## src/rtl/lcd_pkg.sv

```systemverilog
// LCD command/data word definitions and the power-on init/banner image.
// Shared by the sequenced word buffer and its controller.
package lcd_pkg;

  localparam int LCD_WORD_W   = 9;
  localparam int LCD_RS_BIT   = 8;
  localparam int LCD_INIT_LEN = 40;

  localparam logic [LCD_WORD_W-1:0] LCD_CMD_FUNC_SET = 9'h038;
  localparam logic [LCD_WORD_W-1:0] LCD_CMD_DISP_ON  = 9'h00C;
  localparam logic [LCD_WORD_W-1:0] LCD_CMD_CLEAR    = 9'h001;
  localparam logic [LCD_WORD_W-1:0] LCD_CMD_ENTRY    = 9'h006;
  localparam logic [LCD_WORD_W-1:0] LCD_CMD_LINE1    = 9'h080;
  localparam logic [LCD_WORD_W-1:0] LCD_CMD_LINE2    = 9'h0C0;
  localparam logic [LCD_WORD_W-1:0] LCD_DATA_SPACE   = 9'h120;

  typedef enum logic [1:0] {
    IDLE,
    FETCH,
    SEND
  } lcd_seq_state_t;

  // Character data word: RS set, ASCII code in the low byte.
  function automatic logic [LCD_WORD_W-1:0] lcd_char(
    input logic [7:0] ch
  );
    logic [LCD_WORD_W-1:0] w;
    w = '0;
    w[LCD_RS_BIT] = 1'b1;
    w[7:0] = ch;
    return w;
  endfunction

  localparam logic [LCD_WORD_W-1:0]
    LCD_INIT_IMAGE [LCD_INIT_LEN] = '{
    LCD_CMD_FUNC_SET,
    LCD_CMD_DISP_ON,
    LCD_CMD_CLEAR,
    LCD_CMD_ENTRY,
    LCD_CMD_LINE1,
    LCD_DATA_SPACE,
    lcd_char(8'h48),
    lcd_char(8'h45),
    lcd_char(8'h4C),
    lcd_char(8'h4C),
    lcd_char(8'h4F),
    LCD_DATA_SPACE, LCD_DATA_SPACE,
    LCD_DATA_SPACE, LCD_DATA_SPACE,
    LCD_DATA_SPACE, LCD_DATA_SPACE,
    LCD_DATA_SPACE, LCD_DATA_SPACE,
    LCD_DATA_SPACE, LCD_DATA_SPACE,
    LCD_CMD_LINE2,
    LCD_DATA_SPACE, LCD_DATA_SPACE,
    LCD_DATA_SPACE, LCD_DATA_SPACE,
    LCD_DATA_SPACE, LCD_DATA_SPACE,
    LCD_DATA_SPACE, LCD_DATA_SPACE,
    LCD_DATA_SPACE, LCD_DATA_SPACE,
    LCD_DATA_SPACE, LCD_DATA_SPACE,
    LCD_DATA_SPACE, LCD_DATA_SPACE,
    LCD_DATA_SPACE, LCD_DATA_SPACE,
    LCD_DATA_SPACE, LCD_DATA_SPACE
  };

endpackage

```

## src/rtl/lcd_seq_ctrl.sv

```systemverilog
// Streaming sequencer: IDLE/FETCH/SEND FSM with pointer, word count,
// valid/ready handshake, loop and abort handling.
module lcd_seq_ctrl
  import lcd_pkg::*;
#(
  parameter int DEPTH  = 64,
  parameter int ADDR_W = $clog2(DEPTH)
) (
  input  logic              clk,
  input  logic              rst,
  input  logic              start,
  input  logic [ADDR_W-1:0] base_addr,
  input  logic [ADDR_W:0]   length,
  input  logic              loop,
  input  logic              abort,
  input  logic              out_ready,
  output lcd_seq_state_t    state,
  output logic [ADDR_W-1:0] ptr,
  output logic              out_valid,
  output logic              busy,
  output logic              done
);

  localparam logic [ADDR_W:0] DEPTH_L = (ADDR_W+1)'(DEPTH);
  localparam logic [ADDR_W:0] CNT_ONE = (ADDR_W+1)'(1);
  localparam logic [ADDR_W-1:0] PTR_ONE = ADDR_W'(1);

  logic [ADDR_W-1:0] base_q;
  logic [ADDR_W:0]   len_q;
  logic [ADDR_W:0]   count;
  logic [ADDR_W:0]   count_inc;
  logic [ADDR_W:0]   len_clamp;
  logic              loop_q;

  assign count_inc = count + CNT_ONE;
  assign len_clamp = (length > DEPTH_L) ? DEPTH_L : length;

  always_ff @(posedge clk or negedge rst) begin
    if (!rst) begin
      state     <= IDLE;
      ptr       <= '0;
      count     <= '0;
      base_q    <= '0;
      len_q     <= '0;
      loop_q    <= 1'b0;
      out_valid <= 1'b0;
      busy      <= 1'b0;
      done      <= 1'b0;
    end else begin
      done <= 1'b0;
      // Abort wins over start and over a same-cycle handshake.
      if (abort) begin
        state     <= IDLE;
        out_valid <= 1'b0;
        busy      <= 1'b0;
      end else begin
        unique case (state)
          IDLE: begin
            if (start && length != '0) begin
              base_q <= base_addr;
              len_q  <= len_clamp;
              loop_q <= loop;
              ptr    <= base_addr;
              count  <= '0;
              busy   <= 1'b1;
              state  <= FETCH;
            end
          end
          FETCH: begin
            out_valid <= 1'b1;
            state     <= SEND;
          end
          SEND: begin
            if (out_ready) begin
              out_valid <= 1'b0;
              if (count_inc == len_q) begin
                if (loop_q) begin
                  ptr   <= base_q;
                  count <= '0;
                  state <= FETCH;
                end else begin
                  ptr   <= ptr + PTR_ONE;
                  count <= count_inc;
                  busy  <= 1'b0;
                  done  <= 1'b1;
                  state <= IDLE;
                end
              end else begin
                ptr   <= ptr + PTR_ONE;
                count <= count_inc;
                state <= FETCH;
              end
            end
          end
          default: state <= IDLE;
        endcase
      end
    end
  end

endmodule

```

## src/rtl/lcd_cmd_seq_buffer.sv

```systemverilog
// LCD word store with streaming sequencer; LCD_SEQ_INIT_IMAGE_EN
// selects the init/banner image as the reset contents.
module lcd_cmd_seq_buffer
  import lcd_pkg::*;
#(
  parameter int WORD_W = LCD_WORD_W,
  parameter int DEPTH  = 64,
  parameter int ADDR_W = $clog2(DEPTH)
) (
  input  logic              clk,
  input  logic              rst,
  input  logic              wr_en,
  input  logic [ADDR_W-1:0] wr_addr,
  input  logic [WORD_W-1:0] wr_data,
  input  logic [ADDR_W-1:0] rd_addr,
  output logic [WORD_W-1:0] rd_data,
  input  logic              start,
  input  logic [ADDR_W-1:0] base_addr,
  input  logic [ADDR_W:0]   length,
  input  logic              loop,
  input  logic              abort,
  output logic              out_valid,
  output logic [WORD_W-1:0] out_data,
  input  logic              out_ready,
  output logic              busy,
  output logic              done
);

  logic [WORD_W-1:0] rf [DEPTH];
  lcd_seq_state_t    state;
  logic [ADDR_W-1:0] ptr;
  logic              fetch_ld;
  logic [WORD_W-1:0] fetch_word;

  lcd_seq_ctrl #(
    .DEPTH  (DEPTH),
    .ADDR_W (ADDR_W)
  ) u_ctrl (
    .clk       (clk),
    .rst       (rst),
    .start     (start),
    .base_addr (base_addr),
    .length    (length),
    .loop      (loop),
    .abort     (abort),
    .out_ready (out_ready),
    .state     (state),
    .ptr       (ptr),
    .out_valid (out_valid),
    .busy      (busy),
    .done      (done)
  );

  always_ff @(posedge clk or negedge rst) begin
    if (!rst) begin
      for (int i = 0; i < DEPTH; i++) begin
`ifdef LCD_SEQ_INIT_IMAGE_EN
        rf[i] <= (i < LCD_INIT_LEN)
          ? WORD_W'(LCD_INIT_IMAGE[i % LCD_INIT_LEN])
          : '0;
`else
        rf[i] <= '0;
`endif
      end
    end else if (wr_en) begin
      rf[wr_addr] <= wr_data;
    end
  end

  assign rd_data = rf[rd_addr];

  // Same-cycle write to the fetched entry is forwarded.
  assign fetch_word = (wr_en && wr_addr == ptr)
    ? wr_data : rf[ptr];
  assign fetch_ld = (state == FETCH) && !abort;

  always_ff @(posedge clk or negedge rst) begin
    if (!rst) begin
      out_data <= '0;
    end else if (fetch_ld) begin
      out_data <= fetch_word;
    end
  end

endmodule

```

## config.mk

```make
export PLATFORM = ihp-sg13g2
export DESIGN_NAME = lcd_cmd_seq_buffer
export DESIGN_NICKNAME = d
export VERILOG_FILES = /design/src/rtl/lcd_pkg.sv /design/src/rtl/lcd_seq_ctrl.sv /design/src/rtl/lcd_cmd_seq_buffer.sv
export SDC_FILE = /design/constraint.sdc
export NUM_CORES = 1
export LEC_CHECK = 0
export BUFFER_PORTS_ARGS = -buffer_cell sg13g2_buf_2
export CAP_MARGIN = 20
export CORE_MARGIN = 35
export CORE_UTILIZATION = 45
export CTS_BUF_LIST = sg13g2_buf_16
export DETAILED_ROUTE_END_ITERATION = 16
export GPL_TIMING_DRIVEN = 0
export PLACE_DENSITY_LB_ADDON = 0.25
export SLEW_MARGIN = 25
export SYNTH_ARGS = -nofsm -noshare
export SYNTH_HDL_FRONTEND = slang
export SYNTH_SLANG_ARGS = --single-unit
```

## constraint.sdc

```tcl
create_clock -name clk -period 2.04 [get_ports clk]
set_input_delay 0.306 -clock clk [delete_from_list [all_inputs] [get_ports clk]]
set_output_delay 0.306 -clock clk [all_outputs]
set_load 0.005 [all_outputs]
```

# --- Word level (Yosys, flattened, before mapping) ---
# Index checks and enable logic that the tools add are counted.
classes:
  add_sub_neg: 2
  order_cmp: 5
  eq_ne: 10
  mux: 41
  bitwise: 4
  reduce_logical: 15
op_table:
  columns: ["operator", "n"]
  rows:
  - ["bitwise mux 576 bit", 1]
  - ["binary-select mux 9 bit (select 6 bit)", 2]
  - ["demux 9 bit (select 6 bit)", 1]
  - ["two-way mux 9 bit", 6]
  - ["two-way mux 7 bit", 5]
  - ["two-way mux 6 bit", 4]
  - [">= comparator 7 bit (second input constant)", 3]
  - ["inverter 6 -> 7 bit", 3]
  - ["two-way mux 1 bit", 14]
  - ["one-hot mux 7 bit (2 select lines)", 1]
  - ["one-hot mux 6 bit (2 select lines)", 1]
  - ["adder 7 x 1 -> 7 bit (second input constant)", 1]
  - ["== test 7 bit", 1]
  - ["greater-than comparator 7 bit (second input constant)", 1]
  - ["less-than comparator 7 x 1 -> 1 bit (second input constant)", 1]
  - ["nonzero test 7 bit", 1]
  - ["adder 6 x 1 -> 6 bit (second input constant)", 1]
  - ["== test 6 bit", 1]
  - ["two-way mux 2 bit", 3]
  - ["inequality test 3 x 2 -> 1 bit (second input constant)", 2]
  - ["inequality test 3 bit (second input constant)", 2]
  - ["one-hot mux 2 bit (3 select lines)", 1]
  - ["nonzero test 3 bit", 2]
  - ["AND reduction 5 bit", 1]
  - ["13 further kinds", 18]
totals:
  register_bits: 617
  inputBits: 41
  out_inout_bits: 21
  wordCells: 151

# --- Longest topological paths before layout ---
# Gate-level depths: netlist of the first run.
depth:
  ltp_word: 6
  mapped_depth: 10
  ltp_nobuf: 6

# --- By module ---
# From an unflattened synthesis of the first run, not the netlist that was laid out.
unflattened:
  cells_unflattened: 2385
  area_unflattened_um2: 61996.5
modules_own_cells:
  columns: ["mod", "n_inst", "cells_per_inst", "area_each_um2", "seq_area_each_um2"]
  rows:
  - ["lcd_cmd_seq_buffer", 1, 2164, 58429.8, 28658.4]
  - ["lcd_seq_ctrl", 1, 221, 3566.7, 1567.6]

# --- Worst setup path after synthesis of the first run ---
# OpenSTA, ideal clock, no wires.
synth_timing:
  path_kind: "input port to output port"
  start: "input rd_addr[2]"
  end: "output rd_data[0]"
  arrival_time_ps: 1446
  t_required_ps: 1734
  path_slack_ps: 288
  stages: 7
  n_path_buf: 4
  cell_sequence: "buf_1 buf_4 buf_4 buf_4 mux4_1 mux4_1 mux4_1"
synth_between:
  elab_chain_len: 4
synth_lines:
  columns: ["element", "line_no", "rtl"]
  rows:
  - ["start: declaration", "lcd_cmd_seq_buffer.sv:15", "input logic [ADDR_W-1:0] rd_addr,"]
  - ["inverter 6 -> 7 bit (not written as such)", "lcd_cmd_seq_buffer.sv:70", "assign rd_data = rf[rd_addr];"]
  - ["binary-select mux 9 bit (select 6 bit)", "lcd_cmd_seq_buffer.sv:70", null]
  - ["two-way mux 9 bit (not written as such) (2 in series)", "lcd_cmd_seq_buffer.sv:70", null]
  - ["end: declaration", "lcd_cmd_seq_buffer.sv:16", "output logic [WORD_W-1:0] rd_data,"]
# No other way between the ends. The select of a mux whose other input is x is not followed.

# --- Final worst setup path of the first run ---
layout_timing:
  start: "input rd_addr[2]"
  end: "output rd_data[4]"
# Same word-level chain as after synthesis.

==> summary.txt, run 1 <==
Drt
  – Avg Vias per Cell: ~9
  – Avg WL per Cell: 69.00 µm
  – Detailed-router iteration count before antenna repair: 6
  – Iteration-0 DRC count of the detailed router: roughly 2500
  – Final WL: 197900 µm
  – DRC Markers: 0
  – Via count: roughly 26000
  – DRT antenna net count: 0

Power
  – P_sw: 8.324 mW
  – Clock power share: 28.5%
  – Reg power frac: approximately half
  – Logic pwr share: 19.8%
  – Pwr Density: about 530 mW/mm²
  – Internal power: just under 30 mW
  – Peak supply drop: between 10 and 15 mV
  – Switching Fraction: 22.01%
  – LEAKAGE: approximately 4500 nW

Placement
  – Port Buf Inserts: 38
  – DPL Wire Length: 153500 µm
  – Place WS: -1.603 ns
  – DP Area: about 0.064 mm²
  – Routability cong.: 0.5829

Setup path
  – Slowest cell delay on critical path: between 0.3 and 0.4 ns
  – Worst EP required: roughly 1.7 ns
  – Crit end category: output pin
  – Slowest cell on the critical path: o21ai_1
  – Startpoint Class: primary input
  – Setup Crit Path Kind: primary input to output pin
  – Worst-path maximum fanout: 7
  – Most used cell, CP: buf_16
  – Crit path cell chain: buf_16 > buf_16 > buf_16 > buf_16 > mux4_1 > mux4_1 > o21ai_1 > a221oi_1 > buf_2
  – Path depth of the worst reg2reg path: 10
  – Worst EP arrival: between 1.5 and 2 ns

Min path
  – Worst hold path cell count: 2
  – Hold crit path type: primary input to flip-flop

Clocking
  – CTS tree: built
  – Clock root cell: buf_16
  – Clk sink count: 617
  – Skew-Pair Late Insertion Delay: around 0.35 ns
  – Clock buffer depth: 3
  – Reg clk slew, reported paths: roughly 0.03 ns
  – CTS Buf Count: 95
  – # hold bufs at CTS: 0
  – H-tree Lvls: 4

Final layout
  – Commonest non-fill, non-tap cells in the layout: mux2_1 (642), dfrbpq_1 (611), buf_1 (402), mux4_1 (305), buf_2 (163)
  – Commonest non-fill, non-tap cell in the layout: mux2_1
  – Final instance area: about 0.07 mm²
  – Area delta synth->final: 17.89%
  – Final Util: approximately 54%
  – Diodes inserted: 0
  – Share of cells above drive strength 1: about 16%
  – Net count reported at finish: about 2900

Global route
  – Total congestion overflow: 0
  – First-pass GRT wire length: between 200000 and 300000 µm
  – Largest net degree at the start of global routing: 17
  – Initial antenna violation count: 2
  – Total track usage: 13.01%
  – Vias in the first global route: between 20000 and 25000

Timing
  – Setup_tns: -0.2316 ns
  – Endpoints failing setup: 6
  – Fin crit share: 103.3%
  – Clock skew: roughly 0.0096 ns
  – FMAX: between 400 and 500 MHz
  – Final min period: about 2.1 ns
  – Slew Viols, Final: 0
  – Final worst slack: -0.06827 ns
  – Final Hold Fails: 0
  – RSZ-0062 raised after global routing: true
  – Worst slew margin: between 70% and 80%
  – Worst-margin pin slew: ~0.62 ns
  – Max-fanout violation count: 1

Flow run
  – Max-cap violations: 0

Floorplan
  – Total die area: between 0.15 and 0.2 mm²
  – Row count: between 90 and 100
  – Die Y: between 400 and 500 µm
  – Die W: roughly 440 µm
  – Ports: 62
  – Initial core utilization: between 40% and 50%
  – TAP cells: 0
  – Core area: roughly 0.13 mm²

Yosys
  – Register area share after synthesis: ~50%
  – Synthesis-stage register bit count: 617
  – Synthesized area per cell: roughly 26 µm²
  – Mapped Nets: about 2400
  – Simple-Gate Fraction of Synth Area: under 10%
  – Post-synthesis compound-gate area fraction: 2.597%
  – Largest family of logic cells by synthesized area: multiplexers
  – Yosys warns: 1
  – Mapped Area: around 0.06 mm²
  – Post-synthesis xor/xnor area fraction: less than 1%
  – Synthesized instance count: 2336
  – Main synth FF type: dfrbpq_1
  – Count of different cell masters after synthesis: 36
  – Mux cell area share after synthesis: 38.25%

Status
  – Outcome: finished with violations
  – Failing checks: fanout limit, setup timing
==> registers in the layout, summed over array words and instances, names as in the netlist <==
| name | cells |
|---|---|
| u_ctrl.busy | 1 |
| out_data | 9 |
| u_ctrl.out_valid | 1 |
| u_ctrl.count | 7 |
| u_ctrl.base_q | 6 |
| u_ctrl.loop_q | 1 |
| u_ctrl.state | 2 |
| u_ctrl.len_q | 7 |
| u_ctrl.ptr | 6 |
| rf | 576 |
| u_ctrl.done | 1 |
==> synth_stat cells (2+ instances only) <==
cell type | number | area [µm²]
xnor2_1 | 13 | 188.7
nand4_1 | 25 | 272.2
a21oi_1 | 16 | 145.2
nand2_1 | 63 | 457.2
nor2_1 | 67 | 486.3
a221oi_1 | 21 | 304.8
xor2_1 | 5 | 72.58
nor3_1 | 12 | 108.9
o21ai_1 | 43 | 390.1
buf_2 | 136 | 1234
a22oi_1 | 54 | 585.8
dfrbpq_1 | 617 | 30230
mux2_1 | 642 | 11650
mux4_1 | 305 | 11620
nand3_1 | 48 | 435.5
buf_4 | 22 | 319.3
buf_1 | 128 | 929.0
and2_1 | 14 | 127.0
or4_1 | 4 | 58.06
or2_1 | 5 | 45.36
nand3b_1 | 5 | 63.50
or3_1 | 2 | 25.40
nand2b_1 | 30 | 272.2
buf_16 | 4 | 181.4
buf_8 | 7 | 165.1
inv_1 | 13 | 70.76
a21o_1 | 11 | 139.7
nor2b_1 | 16 | 145.2
==> power by group through the flow <==
stage / registers (mW) / logic [mW] / clock network [mW]
after floorplan: 19.2 / 4.30 / 0
final: 19.6 / 7.49 / 10.8
after CTS: 19.5 / 7.10 / 10.7
after global routing: 19.6 / 7.63 / 11.1
after global placement: 20.0 / 6.27 / 0
after detailed placement: 19.6 / 6.75 / 0
==> path summary, 6_finish.rpt <==
check / startpoint / end / slack [ns]
worst max-delay path: rd_addr[2] / rd_data[4] / -0.07
worst min-delay path: abort / u_ctrl.state[1] / 0.12
worst max register to register: u_ctrl.ptr[0] / out_data[7] / 0.06
worst min register to register: u_ctrl.len_q[3] / u_ctrl.len_q[3] / 0.30
max in group asynchronous: rst / rf[205] / 0.33
min in group asynchronous: rst / rf[424] / 0.81
==> per-stage QoR <==
stage          hold WS (ns)  std cells  total power [mW]
2_1_floorplan        0.2699       2336             23.51
6_report             0.1250       2868             37.81
4_1_cts             0.07312       2843             37.27
3_5_place_dp         0.2888       2715             26.37
3_3_place_gp         0.2898       2374             26.24
5_1_grt             0.06923       2868             38.36
==> final cells by class <==
cell class	instances	area, µm²
plain buffers	297	3945
inverters	13	74.39
flip-flops and latches	617	30240
clock inverters	1	5.443
clock buffers	98	4445
repair buffers	433	5253
fillers	6530	61520
multi-input cells	1409	27770
==> routing by layer <==
metal	GRT usage (%)	vias to the layer above	routed length, µm
Metal1	-	10770	-
Metal2	27.75	12980	83950
Metal3	21.95	1602	91390
Metal4	2.498	164	19420
Metal5	0.5050	-	3132
==> repair_timing <==
action                                 in CTS  in global routing
setup endpoints to repair                  21                 24
pin swaps                                  18                 21
endpoints found under the hold margin       0                  0
resized for setup                         329                 87
setup buffers                              29                 29
==> critical path, delay by kind of cell <==
kind,cells,cell delay [ns]
AO/OA/AOI/OAI,2,0.60
buffers and inverters,5,0.43
multiplexers,2,0.46
==> kinds of logic (layout without fill, tap and decap cells) <==
group | Yosys count | after routing
AO/OA/AOI/OAI | 146 | 146
buffers and inverters | 310 | 842
XOR/XNOR | 18 | 18
multiplexers | 947 | 947
AND/OR/NAND/NOR | 298 | 298
flip-flops | 617 | 617
Note: power is estimated with default switching activity, not from simulation.
==> run 2: changes to the inputs <==
--- a/config.mk
+++ b/config.mk
@@ -7,7 +7,6 @@
 export LEC_CHECK = 0
 export BUFFER_PORTS_ARGS = -buffer_cell sg13g2_buf_2
 export CAP_MARGIN = 20
-export CORE_MARGIN = 35
 export CORE_UTILIZATION = 45
 export CTS_BUF_LIST = sg13g2_buf_16
 export DETAILED_ROUTE_END_ITERATION = 16
==> run 2 against run 1 <==
The flow still finishes with violations (fanout limit, setup timing). Clock power about the same. Worst setup slack lost 0.074 ns. Register-to-register slack got worse by 0.04 ns. First-iteration DRC count rose by 4.4%. Maximum frequency down 3.4%. Sequential cell count is the same. Non-clock buffer count shrank 8. Utilization down 0.39 points. Via count fell by 0.29%. Clock skew up 0.0018 ns. Die area decreased by 15%. Critical path type unchanged. Largest power group unchanged.
==> summary.txt, run 2 (same netlist as run 1, synthesis figures left out) <==
Setup path
  – Crit path cell chain: buf_8 > buf_16 > buf_16 > buf_16 > buf_16 > mux4_1 > mux4_1 > o21ai_1 > a221oi_1 > buf_2
  – Worst-path maximum fanout: 6 (-1)
  – Worst reg2reg startpoint: u_ctrl.ptr[0]
  – Startpoint Class: primary input
  – Critical path startpoint: rd_addr[0]
  – Worst EP required: 1.73 ns (about the same)
  – Slowest cell delay on critical path: 0.45 ns (+0.07 ns)
  – Most used cell, CP: buf_16
  – Slowest cell on the critical path: o21ai_1
  – Crit end category: output pin
  – Worst EP arrival: 1.88 ns (+0.08 ns)
  – Setup Crit Path Kind: primary input to output pin

Clocking
  – H-tree Lvls: 4 (unchanged)
  – Skew-Pair Late Insertion Delay: 0.35 ns (about the same)
  – CTS tree: built
  – Reg clk slew, reported paths: 0.02 ns (about the same)
  – Clock buffer depth: 3 (unchanged)
  – Clk sink count: 617 (unchanged)
  – CTS Buf Count: 95 (unchanged)
  – Clock root cell: buf_16

Global route
  – Vias in the first global route: 24960 (+0.43%)
  – Total congestion overflow: 0 (unchanged)
  – Total track usage: 15.73% (+2.7 points)
  – Largest net degree at the start of global routing: 17 (unchanged)
  – First-pass GRT wire length: 264200 µm (+1.4%)
  – Initial antenna violation count: 0 (-2)

Power
  – Peak supply drop: 7.483 mV (-30%)
  – Total design power: 37.81 mW (about the same)
  – Internal power: 29.43 mW (-0.19%)
  – Reg power frac: 51.7% (about the same)
  – Pwr Density: 530.9 mW/mm² (+0.72%)
  – Logic pwr share: 19.7% (about the same)
  – Switching Fraction: 22.15% (+0.14 points)
  – Clock power share: 28.6% (about the same)
  – P_sw: 8.376 mW (+0.63%)
  – LEAKAGE: 4495 nW (+0.35%)

Timing
  – RSZ-0062 raised after global routing: true
  – Fin crit share: 107.0% (+3.6 points)
  – Slew Viols, Final: 0 (unchanged)
  – Final Hold Fails: 0 (unchanged)
  – Worst slew margin: 77.36% (+1.9 points)
  – Clock skew: 0.01141 ns (+0.001813 ns)
  – Hold Worst Slack: 0.1115 ns (-0.01342 ns)
  – FMAX: 458.3 MHz (-3.4%)
  – Max-fanout violation count: 1 (unchanged)
  – Final min period: 2.182 ns (+0.07379 ns)
  – Worst-margin pin slew: 0.5678 ns (-0.04775 ns)
  – Setup_tns: -0.5379 ns (-0.3063 ns)
  – Endpoints failing setup: 6 (unchanged)
  – Final worst slack: -0.1421 ns (-0.07379 ns)

Drt
  – Iteration-0 DRC count of the detailed router: 2633 (+4.4%)
  – DRC Markers: 0 (unchanged)
  – Detailed-router iteration count before antenna repair: 5 (-1)
  – Via count: 25450 (-0.29%)
  – Final WL: 200300 µm (+1.2%)
  – Avg Vias per Cell: 8.894 (about the same)
  – DRT antenna net count: 0 (unchanged)
  – Avg WL per Cell: 70.02 µm (+1.5%)

Final layout
  – Share of cells above drive strength 1: 15.49% (-0.20 points)
  – Largest regs: rf: 576 flops, out_data: 9 flops
  – Flip-flop count of the largest register after layout: 576 (unchanged)
  – Layout fillers: 6590 (+0.92%)
  – Area delta synth->final: 17.04%
  – Top reg by flops: rf
  – Final Util: 53.44% (-0.39 points)
  – Net count reported at finish: 2899 (-0.28%)
  – Commonest non-fill, non-tap cell in the layout: mux2_1
  – Commonest non-fill, non-tap cells in the layout: mux2_1 (642), dfrbpq_1 (613), buf_1 (400), mux4_1 (305), buf_2 (167)

Placement
  – Port Buf Inserts: 38 (unchanged)
  – Routability cong.: 0.5945 (+2.0%)
  – DPL Wire Length: 154300 µm (+0.49%)

Floorplan
  – Die W: 402.7 µm (-8.0%)
  – Core area: 0.1333 mm² (unchanged)
  – TAP cells: 0 (unchanged)
  – Total die area: 0.1622 mm² (-15%)
  – Row count: 96 (unchanged)
  – Ports: 62 (unchanged)
  – Initial core utilization: 45.66% (unchanged)
  – Die Y: 402.7 µm (-8.0%)

Status
  – Failing checks: fanout limit, setup timing
  – Outcome: finished with violations

Min path
  – Hold path start: abort
  – Hold crit path type: primary input to flip-flop

Flow run
  – Max-cap violations: 0 (unchanged)
run 2: changes by cell type in the layout (fill, tap and decap cells not counted), moves of 2 or more:
cell | before | now
buf_2 | 163 | 167
buf_1 | 402 | 400
buf_4 | 39 | 42
dfrbpq_2 | 6 | 4
buf_16 | 156 | 143
dfrbpq_1 | 611 | 613
run 2: layout make-up:
type / instances / area [µm²] / area share [%]
sequential: 617 / 30230 / 42.46
multi-input combinational: 1409 / 27760 / 38.99
timing repair buffer: 425 / 4917 / 6.905
clock buffer: 98 / 4445 / 6.243
buffer: 297 / 3756 / 5.275
inverter: 13 / 79.83 / 0.1121
clock inverter: 1 / 5.443 / 0.007644
antenna: 1 / 5.443 / 0.007644
run 2: repair_timing:
item,in CTS,in global routing
setup buffers,30,15
hold buffers,0,0
pin swaps,19,24
gates resized for setup,331,40
endpoints found under the setup margin,21,21
run 2: critical path, delay by kind of cell:
kind / cells / cell delay [ns]
AOI/OAI and AO/OA: 2 / 0.68
buffers and inverters: 6 / 0.51
muxes: 2 / 0.36
run 2: per-layer routing:
layer / track usage (%) / vias to the layer above / routed length (µm)
Metal5: 0.7162 / - / 3182
Metal4: 3.221 / 146 / 19540
Metal3: 26.13 / 1569 / 92290
Metal2: 33.67 / 12960 / 85320
Metal1: - / 10770 / -
run 2: path summary, 6_finish.rpt:
| check | end | slack (ns) | cells after the start |
|---|---|---|---|
| max | rd_data[4] | -0.14 | 10 |
| max in group asynchronous | rf[214] | 0.27 | 7 |
| max reg2reg | out_data[7] | 0.02 | 10 |
| min in group asynchronous | rf[99] | 0.85 | 4 |
| min reg2reg | u_ctrl.len_q[3] | 0.30 | 2 |
| min | u_ctrl.state[1] | 0.11 | 2 |
run 2: stage by stage:
| step | instances | setup WS (ns) | cell area [µm²] |
|---|---|---|---|
| 4_1_cts | 2846 | -0.09945 | 70800 |
| 3_5_place_dp | 2717 | -1.483 | 63670 |
| 5_1_grt | 2860 | -0.1333 | 71200 |
| 6_report | 2861 | -0.1421 | 71210 |
| 2_1_floorplan | 2336 | 0.2880 | 60840 |
| 3_3_place_gp | 2374 | -6.144 | 61190 |
run 2: power groups by stage:
stage / combinational, mW / sequential [mW] / clock [mW]
3_5_place_dp: 6.78 / 19.6 / 0
4_1_cts: 7.12 / 19.5 / 10.7
5_1_grt: 7.59 / 19.6 / 11.1
3_3_place_gp: 6.30 / 20.0 / 0
2_1_floorplan: 4.30 / 19.2 / 0
6_report: 7.44 / 19.6 / 10.8
==> run 3: changes to the inputs <==
--- a/config.mk
+++ b/config.mk
@@ -12,6 +12,8 @@
 export DETAILED_ROUTE_END_ITERATION = 16
 export GPL_TIMING_DRIVEN = 0
 export PLACE_DENSITY_LB_ADDON = 0.25
+export RECOVER_POWER = 100
+export SETUP_SLACK_MARGIN = 0.15
 export SLEW_MARGIN = 25
 export SYNTH_ARGS = -nofsm -noshare
 export SYNTH_HDL_FRONTEND = slang
==> run 3 against run 2 <==
The run still ends with fanout limit, setup timing unresolved. Global-route usage about the same. Routed wire length about the same. Sequential power about the same. Final cell count about the same. Final area increased by 0.15%. Maximum frequency increased by 0.26%. Utilization increased by 0.082 points. Power increased by 0.30%. Largest power group unchanged. Critical path depth unchanged.
==> summary.txt, run 3 (same netlist as run 1, synthesis figures left out) <==
Drt
  – DRT antenna net count: 0 (unchanged)
  – Avg WL per Cell: 69.99 µm (about the same)
  – Detailed-router iteration count before antenna repair: 5 (unchanged)
  – Final WL: 200300 µm (about the same)
  – DRC Markers: 0 (unchanged)
  – Via count: 25330 (-0.47%)
  – Iteration-0 DRC count of the detailed router: 2494 (-5.3%)
  – Avg Vias per Cell: 8.850 (-0.50%)

Setup path
  – Crit path cell chain: buf_8 > buf_16 > buf_16 > buf_16 > buf_16 > mux4_1 > mux4_1 > o21ai_1 > a221oi_1 > buf_2
  – Worst EP arrival: 1.87 ns (about the same)
  – WP buf/inv: 6 (unchanged)
  – Startpoint Class: primary input
  – Crit end category: output pin
  – Worst EP required: 1.73 ns (about the same)
  – Slowest cell delay on critical path: 0.43 ns (-0.02 ns)
  – Setup Crit Path Kind: primary input to output pin
  – Most used cell, CP: buf_16
  – CP delay by family, top: compound AO/OA/AOI/OAI gates
  – Slowest cell on the critical path: o21ai_1
  – Worst-path maximum fanout: 6 (unchanged)

Clocking
  – Clock root cell: buf_16
  – H-tree Lvls: 4 (unchanged)
  – CTS Buf Count: 95 (unchanged)
  – Clk sink count: 617 (unchanged)
  – CTS tree: built
  – Reg clk slew, reported paths: 0.02 ns (about the same)
  – Clock buffer depth: 3 (unchanged)
  – Skew-Pair Late Insertion Delay: 0.35 ns (about the same)

Final layout
  – Largest regs: rf: 576 flops, out_data: 9 flops
  – Diodes inserted: 0 (-1)
  – Net count reported at finish: 2901 (+0.069%)
  – Area delta synth->final: 17.22%
  – Final Util: 53.52% (+0.082 points)
  – Flip-flop count of the largest register after layout: 576 (unchanged)
  – Commonest non-fill, non-tap cell in the layout: mux2_1
  – Top reg by flops: rf
  – Share of cells above drive strength 1: 12.75% (-2.7 points)
  – Final Non-Filler Cells: 2862 (+0.035%)
  – Commonest non-fill, non-tap cells in the layout: mux2_1 (641), dfrbpq_1 (611), buf_1 (481), mux4_1 (305), buf_16 (145)

Timing
  – Endpoints failing setup: 7 (+1)
  – FMAX: 459.5 MHz (+0.26%)
  – Max-fanout violation count: 1 (unchanged)
  – Final worst slack: -0.1364 ns (+0.005713 ns)
  – Fin crit share: 106.7% (-0.28 points)
  – Hold Worst Slack: 0.1087 ns (-0.002875 ns)
  – RSZ-0062 raised after global routing: true
  – Clock skew: 0.01208 ns (+0.0006732 ns)
  – Final Hold Fails: 0 (unchanged)
  – Slew Viols, Final: 0 (unchanged)
  – Worst-margin pin slew: 0.5367 ns (-0.03105 ns)
  – Worst slew margin: 78.59% (+1.2 points)
  – Final min period: 2.176 ns (-0.005713 ns)

Global route
  – Total congestion overflow: 0 (unchanged)
  – Initial antenna violation count: 0 (unchanged)
  – GRT busiest layer: Metal2
  – Largest net degree at the start of global routing: 17 (unchanged)
  – Metal3 Track Usage GR: 26.25% (+0.11 points)
  – Total track usage: 15.75% (about the same)
  – Metal4 usage: 3.437% (+0.22 points)
  – Metal2 Use GR: 33.51% (-0.17 points)
  – First-pass GRT wire length: 264500 µm (+0.14%)
  – Vias in the first global route: 25020 (+0.23%)

Floorplan
  – Core area: 0.1333 mm² (unchanged)
  – Row count: 96 (unchanged)
  – Ports: 62 (unchanged)
  – Die Y: 402.7 µm (unchanged)
  – Die W: 402.7 µm (unchanged)
  – Total die area: 0.1622 mm² (unchanged)
  – Initial core utilization: 45.66% (unchanged)
  – TAP cells: 0 (unchanged)

Power
  – LEAKAGE: 4485 nW (-0.23%)
  – Peak supply drop: 20.19 mV (+170%)
  – Pwr Density: 531.7 mW/mm² (+0.15%)

Placement
  – DP Cell Count: 2717 (unchanged)
  – Routability cong.: 0.5945 (unchanged)
  – DPL Wire Length: 154300 µm (unchanged)
  – Port Buf Inserts: 38 (unchanged)

Status
  – Outcome: finished with violations
  – Failing checks: fanout limit, setup timing

Flow run
  – Max-cap violations: 0 (unchanged)

Min path
  – Hold crit path type: primary input to flip-flop
==> run 3: layout make-up <==
cell class	instances	area, µm²
fill	6617	61930
sequential	617	30240
multi-input combinational	1409	27760
timing repair buffer	427	5059
clock buffer	98	4445
buffer	297	3721
inverter	13	83.46
clock inverter	1	5.443
==> run 3: metrics by stage <==
stage	instance area, µm²	setup slack (ns)	setup TNS, ns	power, mW
3_3_place_gp	61190	-6.144	-3522.01	26.28
3_5_place_dp	63670	-1.483	-22.23	26.38
5_1_grt	71320	-0.1532	-1.479	38.47
4_1_cts	71100	-0.09945	-0.5026	37.42
2_1_floorplan	60840	0.2880	0	23.51
6_report	71320	-0.1364	-0.5417	37.92
==> run 3: final timing paths <==
check | endpoint | cells past startpoint | slack (ns) | startpoint
setup reg to reg | out_data[7] | 11 | -0.03 | u_ctrl.ptr[1]
hold reg to reg | u_ctrl.len_q[2] | 2 | 0.30 | u_ctrl.len_q[2]
max in group asynchronous | rf[214] | 7 | 0.26 | rst
min in group asynchronous | rf[99] | 4 | 0.83 | rst
hold / removal | u_ctrl.state[1] | 2 | 0.11 | abort
setup / recovery | rd_data[4] | 10 | -0.14 | rd_addr[0]
==> run 3: worst register-to-register path, stage by stage (launching register included) <==
cell and delay (ns):
dfrbpq_1 0.20, buf_4 0.14, buf_8 0.12, buf_2 0.21, buf_8 0.17, buf_1 0.31, buf_8 0.20, mux4_1 0.15
nand2_1 0.05, nand3_1 0.11, o21ai_1 0.18, o21ai_1 0.10
==> run 3: timing repair <==
action,4_1_cts,5_1_grt
setup buffers,32,14
hold buffers,0,0
setup endpoints to repair,25,25
pin swaps,26,24
resized for setup,372,46
==> run 3: routing by layer <==
metal / wire length, µm / part of all wire, % / up-vias
Metal1: - / - / 10770
Metal2: 84600 / 42 / 12800
Metal3: 91850 / 46 / 1593
Metal4: 20510 / 10 / 165
Metal5: 3353 / 1.7 / -
==> run 3: power by group <==
group / internal [mW] / total, mW / switching (mW)
Sequential: 18.6 / 19.6 / 0.963
Clock: 6.98 / 10.8 / 3.83
Combinational: 3.95 / 7.55 / 3.60
